### config.mk
export PLATFORM = asap7
export DESIGN_NAME = shared_mem_lsu
export DESIGN_NICKNAME = d
export VERILOG_FILES = /design/src/rtl/shared_mem_lsu.sv
export SDC_FILE = /design/constraint.sdc
export NUM_CORES = 1
export LEC_CHECK = 0
export CAP_MARGIN = 10
export CORE_MARGIN = 1.2
export CORE_UTILIZATION = 40
export CORNER = TC
export CTS_BUF_LIST = BUFx4_ASAP7_75t_R
export DETAILED_ROUTE_END_ITERATION = 8
export DONT_BUFFER_PORTS = 1
export RECOVER_POWER = 100
export SYNTH_ARGS = -nofsm -noshare
export SYNTH_HDL_FRONTEND = slang
export SYNTH_SLANG_ARGS = --single-unit
export TNS_END_PERCENT = 50
### constraint.sdc
# times in ps, capacitances in fF
create_clock -name clk -period 500 [get_ports clk]
set_clock_uncertainty 20 [all_clocks]
set_input_delay 100 -clock clk [delete_from_list [all_inputs] [get_ports clk]]
set_output_delay 100 -clock clk [all_outputs]
set_load 3 [all_outputs]
### src/rtl/shared_mem_lsu.sv
// Warp load/store initiator for the banked shared memory: splits lane addresses
// into bank/row, serializes bank conflicts and returns one warp response.
module shared_mem_lsu #(
  parameter int LANES         = 4,
  parameter int NUM_BANKS     = 4,
  parameter int BANK_BITS     = 2,
  parameter int BLOCK_SIZE    = 32,
  parameter int ADDRESS_WIDTH = 5,
  parameter int DATA_WIDTH    = 16
) (
  input  logic                                         clk,
  input  logic                                         rst_n,
  input  logic                                         req_valid,
  output logic                                         req_ready,
  input  logic                                         req_store,
  input  logic [LANES-1:0]                             req_mask,
  input  logic [LANES*(ADDRESS_WIDTH+BANK_BITS)-1:0]   req_addr,
  input  logic [LANES*DATA_WIDTH-1:0]                  req_wdata,
  output logic                                         resp_valid,
  input  logic                                         resp_ready,
  output logic [LANES*DATA_WIDTH-1:0]                  resp_rdata,
  output logic [7:0]                                   resp_cycles,
  output logic [NUM_BANKS-1:0]                         bank_write_en,
  output logic [NUM_BANKS*ADDRESS_WIDTH-1:0]           bank_addr,
  output logic [NUM_BANKS*DATA_WIDTH-1:0]              bank_write_data,
  input  logic [NUM_BANKS*DATA_WIDTH-1:0]              bank_read_data
);
  localparam int LAW = ADDRESS_WIDTH + BANK_BITS;

  if (BLOCK_SIZE > (1 << ADDRESS_WIDTH)) begin : g_bad_block_size
    $error("BLOCK_SIZE does not fit in ADDRESS_WIDTH row bits");
  end

  // Handshakes: a transfer happens on a rising edge where valid and ready are
  // both high; valid never depends on ready, and a response holds until taken.
  typedef enum logic [1:0] {IDLE, ISSUE, DRAIN, RESP} state_t;
  state_t state, state_next;

  logic                                  is_store;
  logic [LANES-1:0]                      pending, cap_mask, grant;
  logic [LANES-1:0][LAW-1:0]             lane_addr;
  logic [LANES-1:0][DATA_WIDTH-1:0]      lane_wdata, rdata_q;
  logic [NUM_BANKS-1:0][DATA_WIDTH-1:0]  brd;
  logic [7:0]                            cycles_q;
  logic [NUM_BANKS-1:0]                  win_valid;
  logic [NUM_BANKS-1:0][ADDRESS_WIDTH-1:0] win_row;
  logic [NUM_BANKS-1:0][DATA_WIDTH-1:0]  win_data;

  assign brd = bank_read_data;

  // Per bank the lowest pending lane wins; loads also grant same-row lanes.
  always_comb begin
    grant     = '0;
    win_valid = '0;
    win_row   = '0;
    win_data  = '0;
    for (int b = 0; b < NUM_BANKS; b++) begin
      for (int l = 0; l < LANES; l++) begin
        if (pending[l] && lane_addr[l][BANK_BITS-1:0] == BANK_BITS'(b)) begin
          if (!win_valid[b]) begin
            win_valid[b] = 1'b1;
            win_row[b]   = lane_addr[l][LAW-1:BANK_BITS];
            win_data[b]  = lane_wdata[l];
            grant[l]     = 1'b1;
          end else if (!is_store && lane_addr[l][LAW-1:BANK_BITS] == win_row[b]) begin
            grant[l] = 1'b1;
          end
        end
      end
    end
  end

  always_ff @(posedge clk) begin
    if (!rst_n) state <= IDLE;
    else        state <= state_next;
  end

  always_comb begin
    state_next = state;
    case (state)
      IDLE:  if (req_valid) state_next = (req_mask == '0) ? RESP : ISSUE;
      ISSUE: if ((pending & ~grant) == '0) state_next = is_store ? RESP : DRAIN;
      DRAIN: state_next = RESP;
      RESP:  if (resp_ready) state_next = IDLE;
      default: state_next = IDLE;
    endcase
  end

  always_comb begin
    req_ready       = (state == IDLE);
    resp_valid      = (state == RESP);
    resp_rdata      = rdata_q;
    resp_cycles     = cycles_q;
    bank_write_en   = '0;
    bank_addr       = '0;
    bank_write_data = '0;
    if (state == ISSUE) begin
      for (int b = 0; b < NUM_BANKS; b++) begin
        if (win_valid[b]) begin
          bank_addr[b*ADDRESS_WIDTH +: ADDRESS_WIDTH] = win_row[b];
          if (is_store) begin
            bank_write_en[b]                          = 1'b1;
            bank_write_data[b*DATA_WIDTH +: DATA_WIDTH] = win_data[b];
          end
        end
      end
    end
  end

  // Read data arrives one cycle after the grant, so captures lag by one cycle.
  always_ff @(posedge clk) begin
    if (!rst_n) begin
      is_store   <= 1'b0;
      pending    <= '0;
      cap_mask   <= '0;
      lane_addr  <= '0;
      lane_wdata <= '0;
      rdata_q    <= '0;
      cycles_q   <= '0;
    end else begin
      for (int l = 0; l < LANES; l++) begin
        if (cap_mask[l]) rdata_q[l] <= brd[lane_addr[l][BANK_BITS-1:0]];
      end
      cap_mask <= '0;
      case (state)
        IDLE: begin
          if (req_valid) begin
            is_store   <= req_store;
            pending    <= req_mask;
            lane_addr  <= req_addr;
            lane_wdata <= req_wdata;
            rdata_q    <= '0;
            cycles_q   <= '0;
          end
        end
        ISSUE: begin
          pending <= pending & ~grant;
          if (cycles_q != 8'hFF) cycles_q <= cycles_q + 8'd1;
          if (!is_store) cap_mask <= grant;
        end
        default: ;
      endcase
    end
  end
endmodule

==> impl_metrics.toml, run 1 <==
[outcome]
status = "finished with violations"
failed_checks = "setup timing"

[logic_synthesis]
synth_warnings = 1
avgSynthCellArea_um2 = 0.124
synth_nets = 1678
ys_types = 41
synth_area_um2 = 187
postSynthCellCount = 1513
ys_ff_latch = 175
seq_area_frac_synth_pct = 27.3

[timing]
tightest_slew_ps = 312
layout_setup_ws_ps = -8.91
period_needed_ps = 509
setup_viol = 31
relSlewSlack_pct = 2.35
report.final.slew_viol_count = 0
rsz0062_at_grt = "true"
hold_viol_final = 0
clock.fmax_mhz = 1960
finalCritPeriodShare_pct = 102

[global_routing]
m2_usage_pct = 28.1
grtUsagem3_pct = 22.3
globalRouteTotalUtil_pct = 12.4
grtUsagem4_pct = 5.87
grt_overflow_total = 0
busiest_layer = "M2"
grt_pass1_wl_um = 8860
first_global_vias = 14000
grt_max_degree = 99

[final_layout]
design_area_um2 = 203
layout.nets = 1748
mostFrequentLayoutCell = "DFFHQNx1"
layout_common_cells = "DFFHQNx1, OA211x2, NAND2x1, INVx1, BUFx2"
drive_above_1_share_pct = 52.3
diodes = 0
area_growth_syn_to_layout_pct = 8.69
fin_util_pct = 44.2

[worst_setup_path]
crit_path_start = "pending[1]$_SDFFE_PN0P_"
critPathKind = "reg -> out"
r2r_slack_ps = 31
worst-r2r-cell-count = 12
r2r_start = "pending[0]$_SDFFE_PN0P_"
startpoint_type = "flop"
cp-endpoint = "bank_write_data[5]"
crit_path_end_kind = "primary output"
reg2reg_to = "state[1]$_SDFFE_PN0P_"
cp_max_fo = 22
crit_arrival_ps = 389
cp.required_ps = 380

[min_path]
hold_path.class = "in -> reg"
hold_depth = 2
min_from = "req_mask[1]"

[floorplanning]
initial_core_util_pct = 40.7
num_rows = 79
die_h_um = 24.0
io_pins = 327
dieArea_um2 = 577
core_area_um2 = 460
die_w_um = 24.0

[drt]
num_vias = 16200
dr.pass1.iters = 4
wl_per_cell_um = 3.54
drtIter0Drc = 493
vias_per_cell = 9.21
drt.antenna.violating_nets = 0
wl_um = 6210
route.detailed.drc = 0

[power]
power_density_mw_per_mm2 = 5930
total_power_mw = 1.21
vdd_drop_max_uv = 2260
leakage_nw = 189

[placement]
io_buffer_count = 0
dpl.hpwl_um = 4560
place_area_um2 = 187
gp_congestion = 0.615

[clock_network]
ctsHtreeMaxLevel = 4
clock-sinks = 175
clockBufferDepth = 2
numCtsBuffers = 17
tritoncts = "done"
cts.clk_slew.worst_paths_ps = 33
cts_root_buffer = "BUFx4"
clock_latency_ps = 88

[flow_run]
cap_violations = 0
==> state kept, by name, summed over array words and instances (netlist names) <==
name	count
state	2
resp_cycles	8
resp_rdata	64
lane_addr	28
cap_mask	4
is_store	1
lane_wdata	64
pending	4
==> synth_stat cells, drive strengths merged <==
cell type	count	area, um2
AND3	39	3.41
DFFHQN	175	51.0
AO21	76	6.65
OA31	1	0.219
AOI221	5	1.02
OA211	165	19.2
NAND2	163	14.4
NAND3	3	0.481
AO211	3	0.700
AND5	6	0.700
OR4	12	1.22
OR3	27	2.36
OAI22	1	0.146
OA33	3	0.437
INV	111	4.90
OA21	68	6.94
AND4	14	1.43
BUF	130	9.78
OAI21	13	1.52
NOR3	2	0.321
OA222	49	8.57
AOI22	2	0.292
XOR2	2	0.321
OR5	7	0.816
OR2	82	7.17
NOR2	59	5.22
XNOR2	39	6.27
OA22	18	2.62
AOI21	57	6.65
AO32	16	1.87
AOI211	3	0.525
AO222	64	11.2
AND2	98	8.57
==> layer usage <==
| layer | routed length [um] | vias to the layer above |
|---|---|---|
| M1 | - | 5735 |
| M2 | 2290 | 8755 |
| M3 | 2710 | 1401 |
| M4 | 845 | 260 |
| M5 | 362 | 4 |
| M6 | 2 | 0 |
| M7 | 0 | - |
==> area by class of cell <==
class / instances / area (um2)
clock inverters: 14 / 2.74
clock buffers: 18 / 1.84
multi-input cells: 1097 / 123
well taps: 158 / 4.61
repair buffers: 181 / 15.3
flip-flops and latches: 175 / 51.1
fillers: 2328 / 256
inverters: 111 / 5.07
==> worst max-delay path: stages, from the launching register on <==
cell and delay [ps]:
DFFHQNx1 67, BUFx3 30, INVx3 14, AOI22x1 21
INVx1 17, OR5x1 53, BUFx6f 30, OR2x2 33
AOI21x1 23
==> kinds of logic (layout without fill, tap and decap cells) <==
kind of cell / after synthesis / after routing / synth area share (%)
xor gates and xnor gates: 41 / 41 / 3.52
DFF: 175 / 175 / 27.3
AOI/OAI and AO/OA: 544 / 544 / 36.7
buffers and inverters: 241 / 324 / 7.85
and+or+nand+nor: 512 / 512 / 24.6
==> power by group <==
group          switching (mW)  leakage (nW)  internal [mW]
combinational           0.205           145          0.212
sequential             0.0561          39.3          0.465
clock                   0.181          4.39         0.0866
==> worst min path at each step <==
stage | to | slack, ps
2_1_floorplan | resp_cycles[5]$_SDFFE_PN0P_ | 48
3_3_place_gp | resp_cycles[3]$_SDFFE_PN0P_ | 51
3_5_place_dp | resp_cycles[5]$_SDFFE_PN0P_ | 52
4_1_cts | pending[3]$_SDFFE_PN0P_ | 0.03
5_1_grt | pending[1]$_SDFFE_PN0P_ | 5
6_report | pending[1]$_SDFFE_PN0P_ | 17
==> timing repair <==
| action | 4_1_cts | 5_1_grt |
|---|---|---|
| pin swaps | 26 | 13 |
| endpoints found under the hold margin | 98 | 3 |
| gates resized for setup | 60 | 13 |
| endpoints found under the setup margin | 85 | 87 |
| setup buffers | 19 | 5 |
| hold buffers | 94 | 4 |
==> per-stage QoR <==
step	hold slack (ps)	cells	worst slack, ps	setup TNS [ps]
global route	4.85	1754	-22.8	-1335
detailed placement	52.0	1600	25.0	0
CTS	0.0327	1745	-6.28	-132
global placement	51.5	1600	30.4	0
floorplan	48.1	1513	41.5	0
finish	17.1	1754	-8.91	-134
Note: power is estimated with default switching activity, not from simulation.
==> run 2: changes to the inputs <==
==> constraint.sdc (replaced) <==
# times in ps, capacitances in fF
create_clock -name clk -period 500 [get_ports clk]
set_clock_uncertainty 20 [all_clocks]
set_input_delay 100 -clock clk [delete_from_list [all_inputs] [get_ports clk]]
set_output_delay 100 -clock clk [all_outputs]
set_load 0.5 [all_outputs]
==> impl_metrics.toml, run 2 (synthesis gave the netlist of run 1 again) <==
[outcome]
status = "finished with violations"
failed_checks = "setup timing"

[clock_network]
cts_root_buffer = "BUFx4"
cts.clk_slew.worst_paths_ps = 34
clock_latency_ps = 91
ctsHtreeMaxLevel = 4
clock-sinks = 175
clockBufferDepth = 2
numCtsBuffers = 17
tritoncts = "done"

[power]
leakage_nw = 192
power_density_mw_per_mm2 = 5950
vdd_drop_max_uv = 3350
total_power_mw = 1.22

[worst_setup_path]
cp-endpoint = "bank_write_data[2]"
crit_path_end_kind = "primary output"
r2r_slack_ps = 32
cp.required_ps = 380
crit_path_start = "lane_addr[14]$_SDFFE_PN0P_"
crit_arrival_ps = 381
reg2reg_to = "lane_addr[0]$_SDFFE_PN0P_"
r2r_start = "state[0]$_SDFFE_PN0P_"
cp_max_fo = 11
worst-r2r-cell-count = 4
startpoint_type = "flop"
critPathKind = "reg -> out"

[drt]
route.detailed.drc = 0
dr.pass1.iters = 5
num_vias = 16600
wl_um = 6390
drt.antenna.violating_nets = 0
drtIter0Drc = 452
vias_per_cell = 9.41
wl_per_cell_um = 3.63

[timing]
layout_setup_ws_ps = -1.24
relSlewSlack_pct = 8.73
rsz0062_at_grt = "true"
setup_tns_ps = -3.49
finalCritPeriodShare_pct = 100
tightest_slew_ps = 292
setup_viol = 5
hold_viol_final = 0
clock.fmax_mhz = 2000
period_needed_ps = 501
report.final.slew_viol_count = 0

[final_layout]
layout.nets = 1756
mostFrequentLayoutCell = "DFFHQNx1"
fill_cells = 2306
layout_common_cells = "DFFHQNx1, OA211x2, NAND2x1, INVx1, BUFx2"
stdcell_count = 1762
design_area_um2 = 205
area_growth_syn_to_layout_pct = 9.78
diodes = 0
drive_above_1_share_pct = 52.2

[floorplanning]
io_pins = 327
die_h_um = 24.0
num_rows = 79
dieArea_um2 = 577
initial_core_util_pct = 40.7
die_w_um = 24.0
core_area_um2 = 460

[global_routing]
first_global_vias = 14300
grt_pass1_wl_um = 8980
grt_max_degree = 101
grt_overflow_total = 0
globalRouteTotalUtil_pct = 12.6

[placement]
place_area_um2 = 187
io_buffer_count = 0
dp_cells = 1597
gp_congestion = 0.628
dpl.hpwl_um = 4600

[min_path]
hold_path.class = "in -> reg"
min_from = "rst_n"

[flow_run]
cap_violations = 0
[run 2: cell count changes in the layout (fill, tap and decap cells not counted), moves of 3 or more]
cell / delta
BUFx6f: +8
BUFx3: -4
NOR2x1: +4
NOR2x2: -4
DFFHQNx1: -3
DFFHQNx2: +3
INVx5: -3
[run 2: metal layers]
layer  vias up  wire length [um]  part of all wire, %  GRT usage [%]
M3        1528              2840                   44           23.6
M1        5754                 -                    -              -
M6           6                 5                0.078              0
M2        9012              2270                   36           27.2
M4         271               897                   14           6.33
M5          11               367                  5.7           4.79
M7           -                 7                 0.11         0.0868
[run 2: what timing repair did]
action | in CTS | in global routing
gates cloned | 1 | 4
pin swaps | 9 | 9
setup buffers | 19 | 12
hold buffers | 96 | 1
endpoints found under the hold margin | 96 | 1
endpoints found under the setup margin | 85 | 84
resized for setup | 53 | 27
[run 2: worst min-delay path by stage]
stage               cells after the start  slack [ps]                     endpoint
floorplan                               2          48  resp_cycles[5]$_SDFFE_PN0P_
global placement                        2          52  resp_cycles[3]$_SDFFE_PN0P_
detailed placement                      2          53  resp_cycles[5]$_SDFFE_PN0P_
CTS                                     2        0.07      pending[3]$_SDFFE_PN0P_
global route                            2         0.8  resp_cycles[5]$_SDFFE_PN0P_
finish                                  2          11        state[1]$_SDFFE_PN0P_
[run 2: worst max-delay path: stages (launching register included)]
cell,delay (ps)
DFFHQNx1,65
AND2x2,42
AND2x4,34
OR5x1,67
BUFx6f,32
OR2x2,28
AOI21x1,17
[run 2: metrics by stage]
| stage | utilization [%] | hold slack, ps | worst slack [ps] |
|---|---|---|---|
| floorplan | - | 48.1 | 53.5 |
| global placement | 40.7 | 52.1 | 52.2 |
| detailed placement | 40.7 | 52.7 | 49.5 |
| CTS | 44.2 | 0.0702 | -0.101 |
| global route | 44.7 | 0.807 | -15.2 |
| finish | 44.7 | 10.9 | -1.24 |
[run 2: final cells by class]
cell class                      instances  area, um2  share of cell area (%)
Tap cell                              158       4.61                    2.24
Sequential cell                       175       51.2                    24.9
Clock inverter                         15       3.72                    1.81
Clock buffer                           17       1.74                   0.845
Multi-Input combinational cell       1098        122                    59.7
Inverter                              111       4.93                    2.40
Timing Repair Buffer                  188       16.6                    8.10
[run 2: report_power, final]
part / total (mW) / internal (mW) / switching, mW
clock network: 0.278 / 0.0866 / 0.191
logic: 0.423 / 0.218 / 0.204
registers: 0.521 / 0.465 / 0.0552
total: 1.22 / 0.771 / 0.451
==> run 3: changes to the inputs <==
==> constraint.sdc (replaced) <==
# times in ps, capacitances in fF
create_clock -name clk -period 500 [get_ports clk]
set_clock_uncertainty 20 [all_clocks]
set_input_delay 0 -clock clk [delete_from_list [all_inputs] [get_ports clk]]
set_output_delay 0 -clock clk [all_outputs]
set_load 0.5 [all_outputs]
==> impl_metrics.toml, run 3 (synthesis gave the netlist of run 1 again) <==
[outcome]
status = "finished with violations"
failed_checks = "hold timing"

[power]
power_density_mw_per_mm2 = 5590
vdd_drop_max_uv = 3400
total_power_mw = 1.36
leakage_nw = 231

[final_layout]
drive_above_1_share_pct = 64.1
fill_cells = 2272
mostFrequentLayoutCell = "BUFx2"
layout.nets = 2344
seq_area_um2 = 51.0
multiInputGateArea_um2 = 121
area_growth_syn_to_layout_pct = 30.4
layout_common_cells = "BUFx2, DFFHQNx1, OA211x2, NAND2x1, INVx1"
fin_util_pct = 53.1
diodes = 0

[global_routing]
busiest_layer = "M2"
grt_max_degree = 91
grtUsagem4_pct = 6.25
first_global_vias = 15200
grtUsagem3_pct = 24.3
m2_usage_pct = 27.7
globalRouteTotalUtil_pct = 12.8
grt_overflow_total = 0
grt_pass1_wl_um = 9220

[min_path]
hold_depth = 3
hold_path.class = "in -> reg"

[drt]
vias_per_cell = 8.24
drtIter0Drc = 527
m2Wirelength_um = 2340
wl_m4_um = 967
wl_um = 6900
dr_wl_m3_um = 3290
wl_per_cell_um = 2.93
num_vias = 19400
route.detailed.drc = 0
drt.antenna.violating_nets = 0
dr.pass1.iters = 4

[placement]
gp_congestion = 0.599
dpl.hpwl_um = 4620
pre_cts_ws_ps = 58.4
io_buffer_count = 0

[clock_network]
clockBufferDepth = 2
tritoncts = "done"
cts.clk_slew.worst_paths_ps = 34
clock-sinks = 175
clock_latency_ps = 89
ctsHtreeMaxLevel = 4
cts_root_buffer = "BUFx4"
numCtsBuffers = 17

[timing]
whs_ps = -63.6
tightest_slew_ps = 267
period_needed_ps = 488
report.final.slew_viol_count = 0
clock.fmax_mhz = 2050
setup_viol = 0
setup_tns_ps = 0
relSlewSlack_pct = 16.5
layout_setup_ws_ps = 12.0
rsz0062_at_grt = "false"
finalCritPeriodShare_pct = 97.6
hold_viol_final = 79

[worst_setup_path]
r2r_slack_ps = 12
critPathKind = "reg -> reg"
crit_arrival_ps = 544
startpoint_type = "flop"
reg2reg_to = "state[0]$_SDFFE_PN0P_"
r2r_start = "pending[0]$_SDFFE_PN0P_"
crit_path_start = "pending[0]$_SDFFE_PN0P_"
cp.required_ps = 556
worst-r2r-cell-count = 12
crit_path_end_kind = "flop"
cp_max_fo = 19
cp-endpoint = "state[0]$_SDFFE_PN0P_"

[floorplanning]
dieArea_um2 = 577
num_rows = 79
io_pins = 327
initial_core_util_pct = 40.7
core_area_um2 = 460
die_w_um = 24.0
die_h_um = 24.0

[flow_run]
cap_violations = 0
-- run 3: cell count changes in the layout (fill, tap and decap cells not counted), moves of 6 or more --
cell      previous run  this run
DFFHQNx2             9         0
BUFx3               53        40
BUFx2              105       736
DFFHQNx1           166       175
AND2x2              92        98
BUFx6f              24         0
-- run 3: worst min-delay path by stage --
stage	start	end	slack (ps)
after CTS	bank_read_data[15]	resp_rdata[63]$_SDFF_PN0_	-74
after detailed placement	rst_n	resp_cycles[5]$_SDFFE_PN0P_	-7
after global placement	rst_n	resp_cycles[5]$_SDFFE_PN0P_	-7
after global routing	req_addr[21]	lane_addr[21]$_SDFFE_PN0P_	-70
final	req_addr[21]	lane_addr[21]$_SDFFE_PN0P_	-64
after floorplan	rst_n	state[0]$_SDFFE_PN0P_	-9
-- run 3: cell type report --
cell class	count	share of cell area [%]
Clock buffer	17	0.711
Clock inverter	15	1.23
Inverter	111	2.01
Multi-Input combinational cell	1097	49.7
Sequential cell	175	20.9
Tap cell	158	1.89
Timing Repair Buffer	777	23.5
-- run 3: critical path, cell delays in order (launching register included) --
cell,delay (ps)
DFFHQNx1,53
BUFx2,46
OR3x1,58
BUFx3,47
AO21x1,31
AND3x1,18
OAI21x1,12
AND5x1,53
AO32x1,37
AOI221x1,24
AND4x1,30
AOI211x1,15
BUFx2,22
-- run 3: per-layer routing --
metal | vias up | part of all wire (%)
M1 | 6928 | -
M2 | 10300 | 34
M3 | 1857 | 48
M4 | 296 | 14
M5 | 2 | 4.2
M6 | 0 | 0
M7 | - | 0
-- run 3: where the power goes --
group          total (mW)  switching [mW]  internal [mW]
Sequential          0.525          0.0604          0.465
Clock               0.280           0.194         0.0868
Combinational       0.558           0.244          0.313
Total                1.36           0.498          0.865
-- run 3: through the flow --
| step | instance area [um2] | cells |
|---|---|---|
| floorplan | 187 | 1513 |
| detailed placement | 187 | 1595 |
| global placement | 187 | 1595 |
| CTS | 215 | 1954 |
| global route | 244 | 2350 |
| finish | 244 | 2350 |
-- run 3: repair_timing --
| action | 4_1_cts | 5_1_grt |
|---|---|---|
| hold endpoints to repair | 175 | 162 |
| setup buffers | 0 | 2 |
| setup endpoints to repair | 0 | 14 |
| hold buffers | 327 | 394 |
